**config.mk**
```make
export PLATFORM = ihp-sg13g2
export DESIGN_NAME = control_decode_stage
export DESIGN_NICKNAME = d
export VERILOG_FILES = /design/src/rtl/control_decode_stage.sv
export SDC_FILE = /design/constraint.sdc
export NUM_CORES = 1
export LEC_CHECK = 0
export BUFFER_PORTS_ARGS = -buffer_cell sg13g2_buf_2
export CAP_MARGIN = 20
export CORE_ASPECT_RATIO = 1.4
export CORE_MARGIN = 20
export CORE_UTILIZATION = 24
export DETAILED_ROUTE_END_ITERATION = 6
export HOLD_SLACK_MARGIN = 0.02
export SLEW_MARGIN = 20
export SYNTH_ARGS = -nofsm -noshare
export SYNTH_HDL_FRONTEND = slang
export SYNTH_SLANG_ARGS = --single-unit
```
**constraint.sdc**
```tcl
create_clock -name i_clk -period 4.1 [get_ports i_clk]
set_input_delay 0.82 -clock i_clk [delete_from_list [all_inputs] [get_ports i_clk]]
set_output_delay 0.82 -clock i_clk [all_outputs]
set_load 0.02 [all_outputs]
```
**src/rtl/control_decode_stage.sv**
```systemverilog
// Registered RV32 opcode decode stage with a two-entry skid buffer.
// o_ready is a flop and leaves the stage at full throughput. Illegal opcodes are counted on retire.
module control_decode_stage #(
    parameter int PCW     = 32,
    parameter bit EN_JALR = 1'b1,
    parameter int CNTW    = 8
) (
    input  logic            i_clk,
    input  logic            i_rst,
    input  logic            i_flush,
    input  logic            i_valid,
    output logic            o_ready,
    input  logic [31:0]     i_inst,
    input  logic [PCW-1:0]  i_pc,
    output logic            o_valid,
    input  logic            i_ready,
    output logic [31:0]     o_inst,
    output logic [PCW-1:0]  o_pc,
    output logic [10:0]     o_ctrl,
    output logic [5:0]      o_format,
    output logic            o_illegal,
    output logic [CNTW-1:0] o_illegal_cnt
);

    typedef enum logic [1:0] {
        EMPTY = 2'd0,
        ONE   = 2'd1,
        TWO   = 2'd2
    } state_t;

    typedef struct packed {
        logic [31:0]    inst;
        logic [PCW-1:0] pc;
        logic [10:0]    ctrl;
        logic [5:0]     fmt;
        logic           illegal;
    } entry_t;

    localparam logic [CNTW-1:0] CNT_MAX = {CNTW{1'b1}};
    localparam logic [CNTW-1:0] CNT_ONE = {{(CNTW-1){1'b0}}, 1'b1};

    state_t          state_q, state_d;
    logic            ready_q, ready_d;
    entry_t          main_q, main_d;
    entry_t          skid_q, skid_d;
    logic [CNTW-1:0] cnt_q, cnt_d;

    logic            dec_branch;
    logic            dec_mem_rd;
    logic            dec_mem_to_reg;
    logic            dec_mem_wr;
    logic            dec_alu_src;
    logic            dec_reg_wr;
    logic            dec_jump;
    logic [1:0]      dec_alu_op;
    logic            dec_lui;
    logic            dec_jalr;
    logic [5:0]      dec_fmt;
    logic            dec_illegal;
    entry_t          dec_entry;

    logic            accept;
    logic            retire;

    // Opcode decode of the incoming word; format one-hot is {J,U,B,S,I,R}.
    always_comb begin
        dec_branch     = 1'b0;
        dec_mem_rd     = 1'b0;
        dec_mem_to_reg = 1'b0;
        dec_mem_wr     = 1'b0;
        dec_alu_src    = 1'b0;
        dec_reg_wr     = 1'b0;
        dec_jump       = 1'b0;
        dec_alu_op     = 2'b00;
        dec_lui        = 1'b0;
        dec_jalr       = 1'b0;
        dec_fmt        = 6'b000000;
        dec_illegal    = 1'b0;
        case (i_inst[6:0])
            7'b0110011: begin
                dec_reg_wr = 1'b1;
                dec_alu_op = 2'b10;
                dec_fmt    = 6'b000001;
            end
            7'b0010011: begin
                dec_alu_src = 1'b1;
                dec_reg_wr  = 1'b1;
                dec_alu_op  = 2'b11;
                dec_fmt     = 6'b000010;
            end
            7'b0000011: begin
                dec_mem_rd     = 1'b1;
                dec_mem_to_reg = 1'b1;
                dec_alu_src    = 1'b1;
                dec_reg_wr     = 1'b1;
                dec_fmt        = 6'b000010;
            end
            7'b0100011: begin
                dec_mem_wr  = 1'b1;
                dec_alu_src = 1'b1;
                dec_fmt     = 6'b000100;
            end
            7'b1100011: begin
                dec_branch = 1'b1;
                dec_alu_op = 2'b01;
                dec_fmt    = 6'b001000;
            end
            7'b0110111: begin
                dec_alu_src = 1'b1;
                dec_reg_wr  = 1'b1;
                dec_alu_op  = 2'b11;
                dec_lui     = 1'b1;
                dec_fmt     = 6'b010000;
            end
            7'b0010111: begin
                dec_alu_src = 1'b1;
                dec_reg_wr  = 1'b1;
                dec_fmt     = 6'b010000;
            end
            7'b1101111: begin
                dec_alu_src = 1'b1;
                dec_reg_wr  = 1'b1;
                dec_jump    = 1'b1;
                dec_fmt     = 6'b100000;
            end
            7'b1100111: begin
                if (EN_JALR) begin
                    dec_alu_src = 1'b1;
                    dec_reg_wr  = 1'b1;
                    dec_jump    = 1'b1;
                    dec_jalr    = 1'b1;
                    dec_fmt     = 6'b000010;
                end else begin
                    dec_illegal = 1'b1;
                end
            end
            default: dec_illegal = 1'b1;
        endcase
    end

    always_comb begin
        dec_entry.inst    = i_inst;
        dec_entry.pc      = i_pc;
        dec_entry.ctrl    = {dec_jalr, dec_lui, dec_alu_op, dec_jump, dec_reg_wr,
                             dec_alu_src, dec_mem_wr, dec_mem_to_reg, dec_mem_rd, dec_branch};
        dec_entry.fmt     = dec_fmt;
        dec_entry.illegal = dec_illegal;
    end

    assign accept = i_valid & ready_q;
    assign retire = (state_q != EMPTY) & i_ready;

    // Skid control: main always feeds the outputs, and skid holds the entry that arrived while stalled.
    always_comb begin
        state_d = state_q;
        main_d  = main_q;
        skid_d  = skid_q;
        cnt_d   = cnt_q;
        if (i_flush) begin
            state_d = EMPTY;
        end else begin
            if (retire && main_q.illegal && (cnt_q != CNT_MAX)) begin
                cnt_d = cnt_q + CNT_ONE;
            end
            case (state_q)
                EMPTY: begin
                    if (accept) begin
                        main_d  = dec_entry;
                        state_d = ONE;
                    end
                end
                ONE: begin
                    if (accept && !retire) begin
                        skid_d  = dec_entry;
                        state_d = TWO;
                    end else if (accept && retire) begin
                        main_d  = dec_entry;
                        state_d = ONE;
                    end else if (retire) begin
                        state_d = EMPTY;
                    end
                end
                TWO: begin
                    if (retire) begin
                        main_d  = skid_q;
                        state_d = ONE;
                    end
                end
                default: state_d = EMPTY;
            endcase
        end
        ready_d = (state_d != TWO);
    end

    always_ff @(posedge i_clk or posedge i_rst) begin
        if (i_rst) begin
            state_q <= EMPTY;
            ready_q <= 1'b1;
            main_q  <= '0;
            skid_q  <= '0;
            cnt_q   <= '0;
        end else begin
            state_q <= state_d;
            ready_q <= ready_d;
            main_q  <= main_d;
            skid_q  <= skid_d;
            cnt_q   <= cnt_d;
        end
    end

    assign o_valid       = (state_q != EMPTY);
    assign o_ready       = ready_q;
    assign o_inst        = main_q.inst;
    assign o_pc          = main_q.pc;
    assign o_ctrl        = main_q.ctrl;
    assign o_format      = main_q.fmt;
    assign o_illegal     = main_q.illegal;
    assign o_illegal_cnt = cnt_q;

endmodule

```
==> results of run 1 <==
-- critical path, stage by stage --
cell and delay, ps:
sg13g2_buf_2 80, sg13g2_nand2b_1 130, sg13g2_nor4_1 460, sg13g2_buf_1 290, sg13g2_buf_1 260, sg13g2_buf_2 210, sg13g2_mux2_1 180
-- Yosys cell counts --
| cell type | instances |
|---|---|
| sg13g2_nand2b_2 | 2 |
| sg13g2_a221oi_1 | 3 |
| sg13g2_buf_16 | 7 |
| sg13g2_nand2b_1 | 6 |
| sg13g2_nand3_1 | 6 |
| sg13g2_nand2_2 | 1 |
| sg13g2_buf_1 | 16 |
| sg13g2_buf_4 | 1 |
| sg13g2_and3_1 | 1 |
| sg13g2_nor4_1 | 7 |
| sg13g2_nand4_1 | 3 |
| sg13g2_dfrbpq_1 | 169 |
| sg13g2_xnor2_1 | 5 |
| sg13g2_or3_1 | 2 |
| sg13g2_mux2_1 | 217 |
| sg13g2_a22oi_1 | 9 |
| sg13g2_nor3_1 | 3 |
| sg13g2_nand3b_1 | 3 |
| sg13g2_buf_8 | 7 |
| sg13g2_nor2b_1 | 4 |
| sg13g2_or2_1 | 5 |
| sg13g2_and2_1 | 7 |
| sg13g2_nand2_1 | 16 |
| sg13g2_nor2b_2 | 2 |
| sg13g2_buf_2 | 12 |
| sg13g2_a21oi_1 | 7 |
| sg13g2_or4_1 | 3 |
| sg13g2_inv_1 | 13 |
| sg13g2_and4_1 | 3 |
| sg13g2_o21ai_1 | 19 |
| sg13g2_a21o_1 | 3 |
| sg13g2_nor2_1 | 5 |
-- worst paths after layout --
| kind | startpoint | end | slack [ps] | cells past startpoint |
|---|---|---|---|---|
| max | i_ready | skid_q[22] | 1830 | 7 |
| min | skid_q[12] | skid_q[12] | 280 | 2 |
| max reg2reg | state_q[0] | o_pc[8] | 2090 | 7 |
| min reg2reg | skid_q[12] | skid_q[12] | 280 | 2 |
| max in group asynchronous | i_rst | o_inst[15] | 2210 | 6 |
| min in group asynchronous | i_rst | skid_q[37] | 900 | 2 |
-- layout make-up --
cell class / count / area [um^2] / share of cell area (%)
clock buffers: 49 / 2223 / 12.48
clock inverters: 9 / 48.99 / 0.2751
inverters: 13 / 70.76 / 0.3974
multi-input cells: 342 / 5196 / 29.19
flip-flops and latches: 169 / 8279 / 46.50
repair buffers: 233 / 1987 / 11.16
-- cells by family (layout without fill, tap and decap cells) --
group / count (synthesis) / count (layout) / share of synthesized area (%)
multiplexers: 217 / 217 / 27.59
flip-flops: 169 / 169 / 58.03
AND/OR/NAND/NOR: 79 / 79 / 5.405
buffers and inverters: 56 / 304 / 5.557
AO/OA/AOI/OAI: 41 / 41 / 2.910
XOR/XNOR: 5 / 5 / 0.5087
-- per-stage QoR --
stage	instances	util, %	setup WS [ps]	power [mW]
2_1_floorplan	567	-	198.9	3.231
3_3_place_gp	757	26.67	1552	3.436
3_5_place_dp	757	26.67	1519	3.445
4_1_cts	815	30.57	1835	5.850
5_1_grt	815	30.57	1717	5.989
6_report	815	30.57	1834	5.799
-- registers in the layout, summed over array words and instances (netlist names) --
signal         count
skid_q            79
o_ctrl             9
o_illegal_cnt      8
state_q            2
o_format           5
o_ready            1
o_pc              32
o_inst            32
o_illegal          1
-- where the power goes --
| part | internal, mW | switching, mW | total [mW] |
|---|---|---|---|
| registers | 2.70 | 0.124 | 2.83 |
| clock network | 1.74 | 0.644 | 2.38 |
| logic | 0.317 | 0.271 | 0.589 |
-- per-layer routing --
layer   global-route usage, %  routed length, um  vias to the layer above
Metal1                      -                  -                     2660
Metal2                  11.86              15310                     2255
Metal3                  7.656              12840                       34
Metal4                      0                268                        0
Metal5                      0                  0                        -
==> metrics list, run 1 <==
- In the finished design, the share of the clock period the worst path needs comes to between 50% and 60%.
* Most area-consuming cells after synthesis: sg13g2_dfrbpq_1 58%, sg13g2_mux2_1 28%, sg13g2_buf_16 2.2%
* DR iter-0 viols: around 190
* Power density normalized to cell area: between 300 and 400 nW/um^2
- In the layout the commonest cells are 217 x sg13g2_mux2_1, 169 x sg13g2_dfrbpq_1, 163 x sg13g2_buf_2.
- Summed over all failing endpoints, the final setup total negative slack is 0 ps.
* CTS Root Buffer Type: sg13g2_buf_16
* P&R area growth vs syn: 24.78%
- DIE AREA: 80830 um^2
* Detail-routed net length per standard cell: around 35 um
* TritonCTS Buffers: 49
- Counting flops and latches in the post-synthesis netlist gives 169.
- Max-cap violations: 0
- The worst path needs 2266 ps of the cycle, external delays included.
- Number of hold-slack violations in the final timing report: 0
- For this run, the total global-route usage over all layers was measured as 4.768%.
* Vias in the first global route: 5512
* Total non-filler cell area in the finished layout: 17800 um^2
- The mapped netlist covers 14270 um^2.
* Average instance area after synthesis: about 25 um^2
- The later pin in the worst-skew pair is clocked with a latency of between 200 and 300 ps.
- Die Ht: about 330 um
* Proportion of netlist area held by the largest area contributor: 58.03%
* Number of H-tree levels: 5
- Overall overflow remaining after global route: 0
- Sequential fraction of the synthesis area: roughly three fifths
* Clock skew after layout: 9.035 ps
- Syn_nets: 636
- Placed cell areas: 15530 um^2
- Sort of element at the start of the critical path: primary input
- Worst path arrival time: 2440 ps
- Placer congestion estimate: 0.5312
* Port bufs: between 150 and 200
* Clock tree from TritonCTS: built
- DRC violations left: 0
* Number of standard cells after synthesis: roughly 570
* Width of the die: 246.1 um
* Library cells used by synthesis: 32
- The worst setup path is captured at a flip-flop.
- Number of optimization iterations in the first detailed-route pass: 4
- The routed layout has 4949 vias.
- The total count of max-transition violations in the final report was 0.
* Avg Vias per Cell: 6.072
* Post-CTS setup repair buffer count: 0
- Most common cell after layout, fill and taps aside: sg13g2_mux2_1
- Worst Max-Slew Pin Slew: 553.4 ps
- Total of fill cells in the finished design: between 3000 and 4000
* Clock transition at the registers of the reported paths: 20 ps
* Final setup violation count: 0
* Tap cell count: 0
* Number of antenna violations at the first check in global routing: 0
- Ant. Diodes: 0
- In this run the static leakage power is 2673 nW.
* Post-CTS sizing: 0
* Global-route wire length before repair: ~42000 um
* Max-slew headroom at the worst pin: slightly below 80%
- Cells with a size suffix above 1 make up 26.63% of the layout.
* Maximum root-to-sink buffer count: 3
* RSZ-0062 raised after global routing: false
- For this run, the number of Yosys warnings is 1.
- Failing checks: max-fanout violations
- Largest net degree at the start of global routing: 17
- The synthesized design spends more area on one cell type than any other, namely sg13g2_dfrbpq_1.
- The number of hold buffers added after CTS was 0.
- The floorplan has 75 rows.
- The clock drives between 150 and 200 sinks.
- For this design the top-level I/O count stands at 161.
- Routed Wire Length: 28420 um
- The worst setup path is of the primary input to flip-flop kind.
- Critical path required time: 4270 ps
- The detail route stage leaves a number of antenna-violating nets equal to 0.
- Smallest hold slack: 280.8 ps
- Worst hold-check path type: flip-flop to flip-flop
* Run status: complete, but fails checks
- CP max FO: 8
* Starting density of the core: 24.50%
* Highest Clock Rate: between 0.4 and 0.5 GHz
- The worst-case IR drop observed on VDD is 2.991 mV.
- Number of nets at the end of the flow: approximately 880
* Number of max-fanout violations in the final report: 1
- Post-detailed-placement half-perimeter wirelength: approximately 22000 um
- The core region is 58240 um^2.
Note: power is estimated with default switching activity, not from simulation.
==> inputs of run 2 (changes only) <==
==> constraint.sdc (replaced) <==
create_clock -name i_clk -period 2 [get_ports i_clk]
set_input_delay 0.4 -clock i_clk [delete_from_list [all_inputs] [get_ports i_clk]]
set_output_delay 0.4 -clock i_clk [all_outputs]
set_load 0.02 [all_outputs]
==> run 2 against run 1 <==
Global-route usage is 0.056 points higher. Core utilization is 0.35 points higher. Critical path depth is 1 lower. First-iteration DRC count is 24% lower. Non-clock buffer count is 15 higher. The flow still finishes with violations (max-fanout violations). Highest routed layer unchanged. Worst hold slack hardly changed. Sequential power is 100% higher. Critical path type is now flip-flop to flip-flop.
==> metrics list, run 2 (synthesis gave the netlist of run 1 again) <==
- The min-delay analysis places its worst path in the category flip-flop to flip-flop.
- The number of failing hold endpoints at the final stage came to 0.
- Most used cells in the layout excluding fill and tap cells: 217 x sg13g2_mux2_1, 173 x sg13g2_buf_2, 169 x sg13g2_dfrbpq_1
- TritonCTS built the clock tree.
- Ant. Diodes: 0
* Delay of the slowest critical-path stage: 320 ps
- Walking the worst path, the cells encountered are buf_1 -> or4_1 -> nand2_2 -> buf_2 -> buf_2 -> mux2_1.
* Number of antenna violations at the first check in global routing: 0
* Most used cell, CP: sg13g2_buf_2
- Port bufs: 160
- After legalization and detailed placement, the total HPWL measured 22410 um.
* Failing checks: max-fanout violations
- The tool flagged a number of max-cap violations equal to 0.
* Core Region: 58240 um^2
- In this run the horizontal extent of the chip is 246.1 um.
- Power comes to 11.88 mW.
- Post-CTS timing repair inserted 0 buffers for setup.
- Power density normalized to cell area: around 660 nW/um^2
- The run finished, with violations left.
- DRC violations left: 0
- The net count of the finished layout is 892.
* Leakage power figure: about 2700 nW
* Standard cell with the maximum stage delay on the critical path: sg13g2_or4_1
- The worst path needs 1482 ps of the cycle, external delays included.
- Most common cell after layout, fill and taps aside: sg13g2_mux2_1
* I/O pin total: 161
* Number of hold-repair buffers added at the cts stage: 0
* Sort of element at the start of the critical path: flip-flop
* DR iter-0 viols: between 100 and 150
* Number of optimization iterations in the first detailed-route pass: 4
- At the end of routability-driven placement, the weighted congestion stood at 0.5338.
- For the worst setup path, the data required time is about 2200 ps.
- Max-slew headroom at the worst pin: 84.06%
* # rows: 75
* Routed Wire Length: approximately 29000 um
- Based on the critical path, the design can be clocked at up to 0.6748 GHz.
- Final setup violation count: 0
- RSZ-0062 raised after global routing: false
- HP Start: skid_q[54]
- DIE AREA: 80830 um^2
- Detail-routed net length per standard cell: around 34 um
* Number of H-tree levels: 5
* Post-Place Cells: 772
* Number of max-fanout violations in the final report: 1
- CP Launch Point: state_q[1]
- For the worst-skew pair, the clock arrives at the later sink with an insertion delay of 300 ps.
* Register with the most flip-flops: skid_q
- In this run the vertical extent of the chip is 328.5 um.
- Flip-flop count of the largest register, all copies and words added: 79
- Sequential cells account for 48.8% of the total power.
- The clock network is responsible for 41.0% of the overall power.
* Clock skew after layout: 10.16 ps
* Non-filler instance count after layout: 830
- In this run the remaining antenna-violating nets after routing total 0.
- Summed over all failing endpoints, the final setup total negative slack is 0 ps.
* Switching Share: 17.84%
- The via count of the first global-routing pass is 5576.
- P&R area growth vs syn: 26.21%
* Number of max-slew violations in the final report: 0
* Share of final-layout standard cells stronger than drive strength 1: 28.19%
- The clock passes through at most 3 buffers.
- Of all nets on the critical path, the largest fanout is 8.
- Across all layers, the routed design uses 5014 vias.
- The tree built by TritonCTS fans out to ~170 sinks.
- In this run, post-CTS repair resized a total of 0 instances.
- Worst Max-Slew Pin Slew: 399.7 ps
* Net Switching: 2.119 mW
- Overall overflow remaining after global route: 0
- Avg Vias per Cell: 6.041
- Smallest hold slack: 281.1 ps
- Worst path arrival time: roughly 1700 ps
* TritonCTS Buffers: 49
- By startpoint and endpoint, the worst setup path is classified as flip-flop to flip-flop.
* Share of the clock period used by the worst path: 74.09%
* Clock transition at the registers of the reported paths: about 20 ps
* P_int: 9.761 mW
* Launching point of the worst reg2reg path: state_q[1]
* CTS Root Buffer Type: sg13g2_buf_16
* Maximum vdd drop: 8.136 mV
- Per report_power, the combinational group accounts for around a tenth of the total.
* Global-route usage over all layers: 4.824%
- During tapcell insertion the tool placed 0 well taps.
- The initial utilization of the core area, before any placement, comes to 24.50%.
* Largest net degree at the start of global routing: 17
- Element type at the critical path end: flip-flop
* Global-route wire length before repair: between 40000 and 50000 um
-- run 2: changes by cell type in the layout (fill, tap and decap cells not counted), sizes merged --
cell	change
buf	+15
-- run 2: cell type report --
class,count,area [um^2]
Inverter,13,76.20
Sequential cell,169,8279
Timing Repair Buffer,248,2185
Clock inverter,9,48.99
Fill cell,3711,40230
Clock buffer,49,2223
Multi-Input combinational cell,342,5196
-- run 2: routing by layer --
| metal | vias to the layer above | global-route usage (%) | routed length (um) |
|---|---|---|---|
| Metal3 | 32 | 7.379 | 12370 |
| Metal5 | - | 0 | 0 |
| Metal2 | 2306 | 12.47 | 16030 |
| Metal1 | 2676 | - | - |
| Metal4 | 0 | 0 | 157 |
-- run 2: final timing paths --
| check | slack, ps | cells past startpoint | end |
|---|---|---|---|
| max | 520 | 6 | o_pc[20] |
| min | 280 | 2 | skid_q[54] |
| max reg2reg | 520 | 6 | o_pc[20] |
| min reg2reg | 280 | 2 | skid_q[54] |
| max in group asynchronous | 1040 | 5 | o_pc[0] |
| min in group asynchronous | 370 | 2 | skid_q[56] |
-- run 2: power groups by stage --
stage / Combinational [mW] / Sequential, mW / Clock [mW]
2_1_floorplan: 0.638 / 5.95 / 0
3_3_place_gp: 1.23 / 5.82 / 0
3_5_place_dp: 1.24 / 5.83 / 0
4_1_cts: 1.25 / 5.81 / 4.94
5_1_grt: 1.33 / 5.86 / 5.10
6_report: 1.22 / 5.79 / 4.87
-- run 2: critical path, delay by kind of cell, from the launching register on --
family | cells | cell delay, ps
buffers and inverters | 3 | 500
DFF | 1 | 200
muxes | 1 | 180
and+or+nand+nor | 2 | 480
-- run 2: stage by stage --
| step | instance area (um^2) | util (%) | setup WS (ps) |
|---|---|---|---|
| floorplan | 14270 | - | 653.1 |
| finish | 18010 | 30.92 | 518.2 |
| CTS | 18010 | 30.92 | 479.9 |
| global placement | 15740 | 27.02 | 313.2 |
| detailed placement | 15740 | 27.02 | 294.4 |
| global route | 18010 | 30.92 | 383.6 |
==> inputs of run 3 (changes only) <==
--- a/config.mk
+++ b/config.mk
@@ -5,6 +5,7 @@
 export SDC_FILE = /design/constraint.sdc
 export NUM_CORES = 1
 export LEC_CHECK = 0
+export ABC_AREA = 1
 export BUFFER_PORTS_ARGS = -buffer_cell sg13g2_buf_2
 export CAP_MARGIN = 20
 export CORE_ASPECT_RATIO = 1.4
==> constraint.sdc (replaced) <==
create_clock -name i_clk -period 1.35 [get_ports i_clk]
set_input_delay 0.27 -clock i_clk [delete_from_list [all_inputs] [get_ports i_clk]]
set_output_delay 0.27 -clock i_clk [all_outputs]
set_load 0.02 [all_outputs]
==> run 3 against run 2 <==
The flow still finishes with violations (max-fanout violations). Worst hold slack worse by 130 ps. Die area about the same. Non-clock buffer count up 34. Final cell count up 39%. Wire length up 9.1%. Count of clock-buffer cells in the layout unchanged. Synthesized cell count up 54%. Power up 49%. Core utilization up 0.59 points. Clock skew down 3.8 ps. Critical path depth up 3. Critical path type unchanged. Sequential power up 47%.
==> metrics list, run 3 <==
* Run status: complete, but fails checks
- The checks that failed: max-fanout violations.
* Width of the die: 246.1 um
- Average instance area after synthesis: 16.39 um^2
- The tree built by TritonCTS fans out to 169 sinks.
* Worst hold-check path type: primary input to flip-flop
* Worst Max-Slew Pin Slew: 275.9 ps
- The H-tree was split into 5 levels.
- For this block, the routed nets add up to just over 30000 um of wire.
* Top cells by count, synth: 219 x sg13g2_nand2_1, 201 x sg13g2_o21ai_1, 169 x sg13g2_dfrbpq_1
- Post-CTS sizing: 0
- In the final routing, the length of wire on Metal2 measures around 17000 um.
- In this run the tightest slew margin relative to its limit is 89.00%.
- Number of hold-repair buffers added at the cts stage: 0
* CTS Root Buffer Type: sg13g2_buf_16
- Clock insertion delay at the later pin of the skew report: 290 ps
- Power density normalized to cell area: a little under 1000 nW/um^2
* Crit. path cell count: 9
* Series of cell instances along the critical path: nand2_1 -> nand2_1 -> nand2_1 -> nand2_1 -> buf_4 -> buf_1 -> buf_1 -> nand2_1 -> o21ai_1
- In this design, the stage delay of the slowest critical-path cell is around 230 ps.
* Launching point of the worst reg2reg path: state_q[1]
- Number of max-fanout violations in the final report: 1
* Mapped Area: approximately 14000 um^2
- The register with the most flip-flops in the layout has 79 of them.
- Total Negative Setup Slacks: 0 ps
- Entering global routing, the biggest net connects 17 pins.
* Syn_nets: 940
- The wire-length estimate of the detail-placed layout is 24590 um.
- Library cells used by synthesis: 28
- Sort of element at the start of the critical path: flip-flop
* Most area-hungry cell type in the Yosys netlist: sg13g2_dfrbpq_1
- Starting density of the core: 24.45%
- On the final layout, the worst clock skew is 6.395 ps.
* Placer congestion estimate: around 0.51
* Maximum vdd drop: 34.60 mV
- Number of standard cells after synthesis: between 800 and 900
- For this floorplan the total number of well-tap instances is 0.
- 161 I/O pins were placed.
* DR iter-0 viols: 235
- Standard cell with the maximum stage delay on the critical path: sg13g2_dfrbpq_1
- Clock period minus worst slack: roughly 1200 ps
- For this run, the top clock speed supported by timing is approximately 0.86 GHz.
* Critical path required time: 1500 ps
- The final critical path takes up 86.46% of the cycle.
- Number of max-slew violations in the final report: 0
* Clock transition at the registers of the reported paths: 20 ps
- The first global-routing pass estimated 46940 um of wire.
* Avg Vias per Cell: 5.513
- CP Launch Point: state_q[1]
* Post-CTS setup repair buffer count: 0
- Final setup violation count: 0
- Non-filler instance count after layout: 1157
- Register with the most flip-flops: skid_q
* TritonCTS Buffers: 49
* Share of final-layout standard cells stronger than drive strength 1: 24.72%
- Most common cell in the synthesized netlist: sg13g2_nand2_1
- The longest clock path from root to sink contains 3 buffers.
- Including well taps, the total number of placed cells is 1099.
- Detailed routing placed a total of 532 um of wire on Metal4.
- Worst hold path cell count: 3
- Port buffering added 160 buffers.
* Element type at the critical path end: flip-flop
- Most frequently used flop master after synthesis: sg13g2_dfrbpq_1
* Number of antenna violations at the first check in global routing: 0
- Worst path arrival time: 1320 ps
- The cell that appears most often on the critical path is sg13g2_nand2_1.
- The net count of the finished layout is 1219.
- In this run the register-to-register setup slack is 180 ps.
- Compared with the post-synthesis result, the final layout area differs by 28.85%.
- Overall power consumption: roughly 18 mW
- Placed cell areas: 16120 um^2
- The floorplan step defined a die boundary enclosing 80870 um^2.
- In this run the static leakage power is about 2600 nW.
* CP max FO: 8
- Setup repair after global routing left no endpoint under its margin.
* Yosys Warn Count: 1
- After routing the design area is 18390 um^2.
- Vias post-DR: 6378
- Cells fill 31.51% of the core in the end.
- Signal routing reaches up to Metal5.
- Global-route usage over all layers: approximately 5.2%
- DRC violations left: 0
* #FFs+latches synth: about 170
- Family with the most delay on the worst path: buffers and inverters
* Count of cells along the worst register-to-register path: 9
- Max-cap violations: 0
- For this run, the register share of the synthesized area comes to approximately 58%.
- Most used cells in the layout excluding fill and tap cells: 219 x sg13g2_nand2_1, 201 x sg13g2_o21ai_1, 179 x sg13g2_buf_2
- Core Region: 58380 um^2
- 0 antenna diodes ended up in the layout.
- The routed design uses between 10000 and 15000 um of Metal3 wire.
* Proportion of netlist area held by the largest area contributor: approximately 58%
* Number of hold-slack violations in the final timing report: 0
- The die is 328.6 um tall.
- TritonCTS built the clock tree.
- # rows: between 70 and 80
- After detailed routing, the average wire length per cell comes to around 27 um.
* Most area-consuming cells after synthesis: sg13g2_dfrbpq_1 58%, sg13g2_o21ai_1 13%, sg13g2_nand2_1 11%
- WP buf/inv: 3
- The count of nets left with antenna violations once routing finished came out at 0.
- Critical path destination: o_pc[15]
- Number of optimization iterations in the first detailed-route pass: 4
- The worst setup path is of the flip-flop to flip-flop kind.
* Reg-to-reg endpoint: o_pc[15]
- Most common cell after layout, fill and taps aside: sg13g2_nand2_1
* Overall overflow remaining after global route: 0
- Vias in the first global route: 6573
-- run 3: cell types whose count changed in the layout (fill, tap and decap cells not counted), moves of 7 or more --
cell and change:
sg13g2_nand2_2 +13, sg13g2_inv_1 +78, sg13g2_inv_2 +9, sg13g2_nand3_1 +7, sg13g2_buf_1 +12, sg13g2_mux2_1 -216
sg13g2_nor4_1 -7, sg13g2_o21ai_1 +182, sg13g2_a21oi_1 +17, sg13g2_nor2_1 +32, sg13g2_nand2_1 +203, sg13g2_buf_8 +10
-- run 3: logic make-up (layout without fill, tap and decap cells) --
logic type      after synthesis  in the layout  synth area share (%)
compound gates              237            237                 15.31
xor+xnor                      4              4                0.4067
buf+inv                     155            441                 9.685
flops                       169            169                 58.00
mux                           1              1                0.1271
simple gates                305            305                 16.47
-- run 3: worst min-delay path by stage --
stage,start,endpoint,slack (ps)
CTS,i_pc[26],skid_q[44],100
floorplan,skid_q[5],skid_q[5],270
global route,i_pc[26],skid_q[44],100
finish,i_pc[26],skid_q[44],150
detailed placement,o_inst[21],o_inst[21],280
global placement,o_inst[25],o_inst[25],280
-- run 3: final cells by class --
cell class | count | area [um^2]
Fill cell | 3830 | 39980
Sequential cell | 169 | 8279
Multi-Input combinational cell | 547 | 4618
Timing Repair Buffer | 282 | 2649
Clock buffer | 49 | 2223
Inverter | 101 | 577.0
Clock inverter | 9 | 48.99
-- run 3: power by group --
part	internal, mW	switching, mW
registers	8.27	0.274
logic	0.752	1.13
clock network	5.27	1.97
-- run 3: layer usage --
| layer | vias up | global-route usage [%] |
|---|---|---|
| Metal1 | 3509 | - |
| Metal2 | 2798 | 12.87 |
| Metal3 | 64 | 8.234 |
| Metal4 | 7 | 0.2483 |
| Metal5 | - | 0 |
-- run 3: worst min-delay path, delay by kind of cell --
family	cells	cell delay [ps]
and+or+nand+nor	1	40
AOI/OAI and AO/OA	1	40
buffers and inverters	1	60
-- run 3: per-stage QoR --
step | setup WS (ps) | hold slack [ps]
6_report | 182.8 | 147.0
5_1_grt | 12.07 | 97.58
4_1_cts | 54.96 | 102.2
3_5_place_dp | 20.02 | 280.8
3_3_place_gp | 37.70 | 275.8
2_1_floorplan | 133.1 | 268.2
